[src/rtl/hazard_ctrl.sv]
// Pipeline sequencing controller for the 5-stage RV32I core: load-use bubbles,
// redirect squashes and data-memory freezes, plus saturating perf counters.
module hazard_ctrl #(
  parameter int unsigned CNT_WIDTH   = 16,
  parameter int unsigned MEM_TIMEOUT = 64
) (
  input  logic                 clk,
  input  logic                 rstN,
  input  logic [4:0]           id_rs1,
  input  logic [4:0]           id_rs2,
  input  logic                 id_use_rs1,
  input  logic                 id_use_rs2,
  input  logic [4:0]           ex_rd,
  input  logic                 ex_memRead,
  input  logic                 ex_redirect,
  input  logic                 mem_req,
  input  logic                 mem_ready,
  output logic                 pc_en,
  output logic                 ifid_en,
  output logic                 idex_en,
  output logic                 exmem_en,
  output logic                 ifid_flush,
  output logic                 idex_flush,
  output logic                 memwb_flush,
  output logic                 mem_timeout_err,
  output logic [CNT_WIDTH-1:0] stall_cycles,
  output logic [CNT_WIDTH-1:0] flush_count
);

  localparam int unsigned        WAIT_W    = (MEM_TIMEOUT > 1) ? $clog2(MEM_TIMEOUT) : 1;
  localparam logic [WAIT_W-1:0]  WAIT_LAST = WAIT_W'(MEM_TIMEOUT - 1);

  typedef enum logic [1:0] {
    S_INIT,
    S_RUN,
    S_MEM_WAIT
  } state_t;

  state_t               r_state;
  state_t               w_next;
  logic [WAIT_W-1:0]    r_wait_cnt;
  logic                 r_err;
  logic [CNT_WIDTH-1:0] r_stall;
  logic [CNT_WIDTH-1:0] r_flush;
  logic                 w_load_use;
  logic                 w_freeze;
  logic                 w_redirect_acc;

  assign w_load_use = ex_memRead && (ex_rd != '0) &&
                      ((id_use_rs1 && (ex_rd == id_rs1)) ||
                       (id_use_rs2 && (ex_rd == id_rs2)));

  always_comb begin
    w_next         = r_state;
    w_freeze       = 1'b0;
    w_redirect_acc = 1'b0;
    pc_en          = 1'b1;
    ifid_en        = 1'b1;
    idex_en        = 1'b1;
    exmem_en       = 1'b1;
    ifid_flush     = 1'b0;
    idex_flush     = 1'b0;
    memwb_flush    = 1'b0;

    case (r_state)
      S_INIT: begin
        ifid_flush  = 1'b1;
        idex_flush  = 1'b1;
        memwb_flush = 1'b1;
        w_next      = S_RUN;
      end
      S_RUN, S_MEM_WAIT: begin
        // Held redirect/load-use inputs are simply re-evaluated once memory releases.
        w_freeze = (r_state == S_RUN) ? (mem_req && !mem_ready) : !mem_ready;
        if (w_freeze) begin
          pc_en       = 1'b0;
          ifid_en     = 1'b0;
          idex_en     = 1'b0;
          exmem_en    = 1'b0;
          memwb_flush = 1'b1;
          w_next      = S_MEM_WAIT;
        end else begin
          w_next = S_RUN;
          if (ex_redirect) begin
            ifid_flush     = 1'b1;
            idex_flush     = 1'b1;
            w_redirect_acc = 1'b1;
          end else if (w_load_use) begin
            pc_en      = 1'b0;
            ifid_en    = 1'b0;
            idex_flush = 1'b1;
          end
        end
      end
      default: w_next = S_INIT;
    endcase

    if (!rstN) begin
      pc_en       = 1'b0;
      ifid_en     = 1'b0;
      idex_en     = 1'b0;
      exmem_en    = 1'b0;
      ifid_flush  = 1'b1;
      idex_flush  = 1'b1;
      memwb_flush = 1'b1;
    end
  end

  always_ff @(posedge clk or negedge rstN) begin
    if (!rstN) begin
      r_state    <= S_INIT;
      r_wait_cnt <= '0;
      r_err      <= 1'b0;
      r_stall    <= '0;
      r_flush    <= '0;
    end else begin
      r_state <= w_next;
      if ((r_state != S_INIT) && !pc_en && (r_stall != '1))
        r_stall <= r_stall + CNT_WIDTH'(1);
      if (w_redirect_acc && (r_flush != '1))
        r_flush <= r_flush + CNT_WIDTH'(1);
      if (r_state == S_MEM_WAIT) begin
        if (mem_ready) begin
          r_wait_cnt <= '0;
        end else if (r_wait_cnt == WAIT_LAST) begin
          r_err <= 1'b1;
        end else begin
          r_wait_cnt <= r_wait_cnt + WAIT_W'(1);
        end
      end
    end
  end

  assign mem_timeout_err = r_err;
  assign stall_cycles    = r_stall;
  assign flush_count     = r_flush;

endmodule

[config.mk]
export PLATFORM = asap7
export DESIGN_NAME = hazard_ctrl
export DESIGN_NICKNAME = d
export VERILOG_FILES = /design/src/rtl/hazard_ctrl.sv
export SDC_FILE = /design/constraint.sdc
export NUM_CORES = 1
export LEC_CHECK = 0
export BUFFER_PORTS_ARGS = -buffer_cell BUFx4_ASAP7_75t_R
export CAP_MARGIN = 20
export CORE_MARGIN = 1.5
export CORE_UTILIZATION = 35
export CORNER = TC
export CTS_CLUSTER_SIZE = 28
export DETAILED_ROUTE_END_ITERATION = 7
export GPL_ROUTABILITY_DRIVEN = 1
export GPL_TIMING_DRIVEN = 0
export SLEW_MARGIN = 40
export SYNTH_ARGS = -nofsm -noshare
export SYNTH_HDL_FRONTEND = slang
export SYNTH_SLANG_ARGS = --single-unit
[constraint.sdc]
# times in ps, capacitances in fF
create_clock -name clk -period 410 [get_ports clk]
set_clock_uncertainty 10 [all_clocks]
set_input_delay 20.5 -clock clk [delete_from_list [all_inputs] [get_ports clk]]
set_output_delay 20.5 -clock clk [all_outputs]
set_load 5 [all_outputs]
==> run_results.csv <==
group,metric,value,unit
pwr,power_density,12100,nW/µm²
sta,slew_headroom,80.5,%
critical_path,worstReg2RegEnd,"stall_cycles[14]",
yosys,synth_common_cells,"DFFASRHQNx1, INVx1, XNOR2x2",
cts,clockBufferDepth,2,
place,portBuffers,62,
cts,cts_made_buffers,5,
yosys,yosysUniqueCellTypes,28,
sta,fmax,2.51,GHz
worst_hold_path,hp-class,"in -> reg",
yosys,yosys-top-cells-area,"DFFASRHQNx1, XNOR2x2, INVx1",
yosys,yosysMostFrequentCell,"DFFASRHQNx1",
critical_path,endpoint,"stall_cycles[14]",
run,cap_viol_max_count,0,
routing,drc_errors,0,
cts,insertion_delay,55,ps
pwr,p_clk_share,11.4,%
layout,fin_area,45.7,µm²
pwr,irDropWorstVdd,2930,µV
yosys,yosysTopAreaCellShare,46.0,%
pwr,seq_power_share,37.4,%
cts,numClockSinks,41,
yosys,synth-main-ff-cell,"DFFASRHQNx1",
critical_path,timing.rr.start,"stall_cycles[2]",
sta,timing.final.crit_share,97.3,%
layout,drive_gt1_share,41.8,%
place,post_dp_cell_area,43.9,µm²
critical_path,ff2ff_path_depth,8,
yosys,synthArstFlopShare,100,%
critical_path,end_kind,"flip-flop",
die,row_count,35,
layout,final_nets,369,
critical_path,worstSetupStartpointType,"flip-flop",
critical_path,crit_required,439,ps
layout,utilization,49.5,%
yosys,netlist_instances,225,
sta,fin_ws,11.3,ps
grt,track_usage,5.06,%
critical_path,arrival,428,ps
sta,grt_setup_unrepaired,"no",
critical_path,crit_fanout,10,
grt,grt_pass1_vias,2311,
routing,routed_via_density,5.86,
routing,wire_per_inst,1.59,µm
yosys,ys_seq_area_share,46.0,%
critical_path,cp-startpoint,"stall_cycles[2]",
outcome,status,"finished, final reports clean",
cts,cts_max_level,2,
grt,grt_first_pass_wirelength,1100,µm
routing,vias,2442,
routing,drtPass1Iterations,3,
cts,path_clk_slew,41,ps
layout,area_growth,35.5,%
pwr,p_leak,33.4,nW
pwr,combPwrFrac,51.2,%
routing,wl,664,µm
sta,fin_crit,399,ps
die,fp.dieW,12.8,µm
sta,worst_slew_pin_slew,62.4,ps
sta,setup_viol,0,
place,hpwlAfterDp,521,µm
place,place.gp.congestion,0.521,
pwr,p_int,0.328,mW
pwr,p_sw,0.225,mW
layout,diodes,0,
die,die_area,164,µm²
die,die_y,12.8,µm
critical_path,regToRegSetupSlack,11,ps
yosys,ys_ff_latch,41,
pwr,switching_share,40.7,%
layout,n_fill_cell,527,
die,core_region_area,92.4,µm²
routing,initialDrtViolationCount,31,
routing,postRouteAntennaNets,0,
sta,hold_violations,0,
yosys,synth_warnings,1,
critical_path,critPathKind,"reg -> reg",
die,io_pins,63,
grt,grt_max_degree,42,
sta,drv_slew,0,
grt,grt_overflow,0,
cts,cts_tree,"built",
cts,cts_root_buf,"BUFx2",
yosys,netlist_area,33.8,µm²
yosys,synth.avg_cell_area,0.150,µm²
place,place_ws,-0.473,ps
yosys,yosys.area.top_type,"DFFASRHQNx1",
die,start_util,36.6,%
## metal layers
layer | track usage [%] | up-vias | wire (µm)
M5 | 2.11 | 2 | 44
M6 | 0 | 0 | 0
M1 | - | 941 | -
M7 | 0 | - | 0
M2 | 11.1 | 1338 | 260
M3 | 9.56 | 107 | 310
M4 | 2.10 | 54 | 48
## cells by family (layout without fill, tap and decap cells)
| group | after synthesis | after routing | synth area share, % |
|---|---|---|---|
| buf+inv | 46 | 128 | 6.78 |
| other cells | 1 | 41 | 0.130 |
| flops | 41 | 41 | 46.0 |
| xor+xnor | 30 | 30 | 14.3 |
| compound gates | 35 | 35 | 12.1 |
| simple gates | 72 | 72 | 20.7 |
## sequential cells by signal, indices dropped and copies added, names as in the netlist
name,count
flush_count,16
mem_timeout_err,1
r_wait_cnt,6
r_state,2
stall_cycles,16
## worst max-delay path: stages (launching register included)
cell and delay, ps:
DFFASRHQNx1 76, OR5x1 62, OR4x1 56, OR5x1 61, NOR2x1 15, OR3x2 25, BUFx6f 25, OR3x2 25
OA31x2 27
## power by group through the flow
stage	Sequential [mW]	Combinational [mW]	Clock, mW
6_report	0.207	0.283	0.0630
3_3_place_gp	0.214	0.272	0
5_1_grt	0.211	0.296	0.0681
4_1_cts	0.207	0.285	0.0649
2_1_floorplan	0.208	0.197	0
3_5_place_dp	0.214	0.274	0
## worst min-delay path by stage
stage               slack (ps)        start              to  cells past startpoint
floorplan                  -11         rstN  flush_count[0]                      0
global placement            34    mem_ready   r_wait_cnt[5]                      2
detailed placement          34    mem_ready   r_wait_cnt[5]                      2
CTS                      0.009  ex_redirect  flush_count[0]                      3
global route               0.5  ex_redirect  flush_count[0]                      3
finish                       2  ex_redirect  flush_count[0]                      3
## cell type report
| class | instances | area, µm² | share of cell area (%) |
|---|---|---|---|
| Inverter | 39 | 1.71 | 3.73 |
| Multi-Input combinational cell | 137 | 15.9 | 34.7 |
| Tie cell | 41 | 1.79 | 3.92 |
| Clock buffer | 6 | 0.539 | 1.18 |
| Clock inverter | 2 | 0.160 | 0.351 |
| Buffer | 7 | 0.583 | 1.28 |
| Timing Repair Buffer | 74 | 7.48 | 16.4 |
| Tap cell | 70 | 2.04 | 4.46 |
| Sequential cell | 41 | 15.5 | 34.0 |
## placed cells by master, fill, tap and decap left out, types with 9 or more instances in the layout
cell type     n
BUFx2        18
OR5x1         9
OR3x1        14
OAI21x1      13
INVx1        39
BUFx4        62
OR4x1        10
AND2x2       14
NAND2x1       9
DFFASRHQNx1  41
XNOR2x2      29
TIEHIx1      41
## repair_timing
item,4_1_cts,5_1_grt
hold buffers,6,1
pin swaps,0,1
resized for setup,0,0
setup endpoints to repair,4,5
setup buffers,2,1
endpoints found under the hold margin,45,12
## stage by stage
step / setup TNS (ps) / std cells / hold WS [ps] / total power, mW
after floorplan: 0 / 265 / -10.7 / 0.404
final: 0 / 417 / 1.94 / 0.552
after detailed placement: -0.473 / 397 / 33.8 / 0.488
after global placement: 0 / 397 / 34.3 / 0.486
after global routing: 0 / 417 / 0.524 / 0.575
after CTS: 0 / 413 / 0.00902 / 0.556
Note: power is estimated with default switching activity, not from simulation.
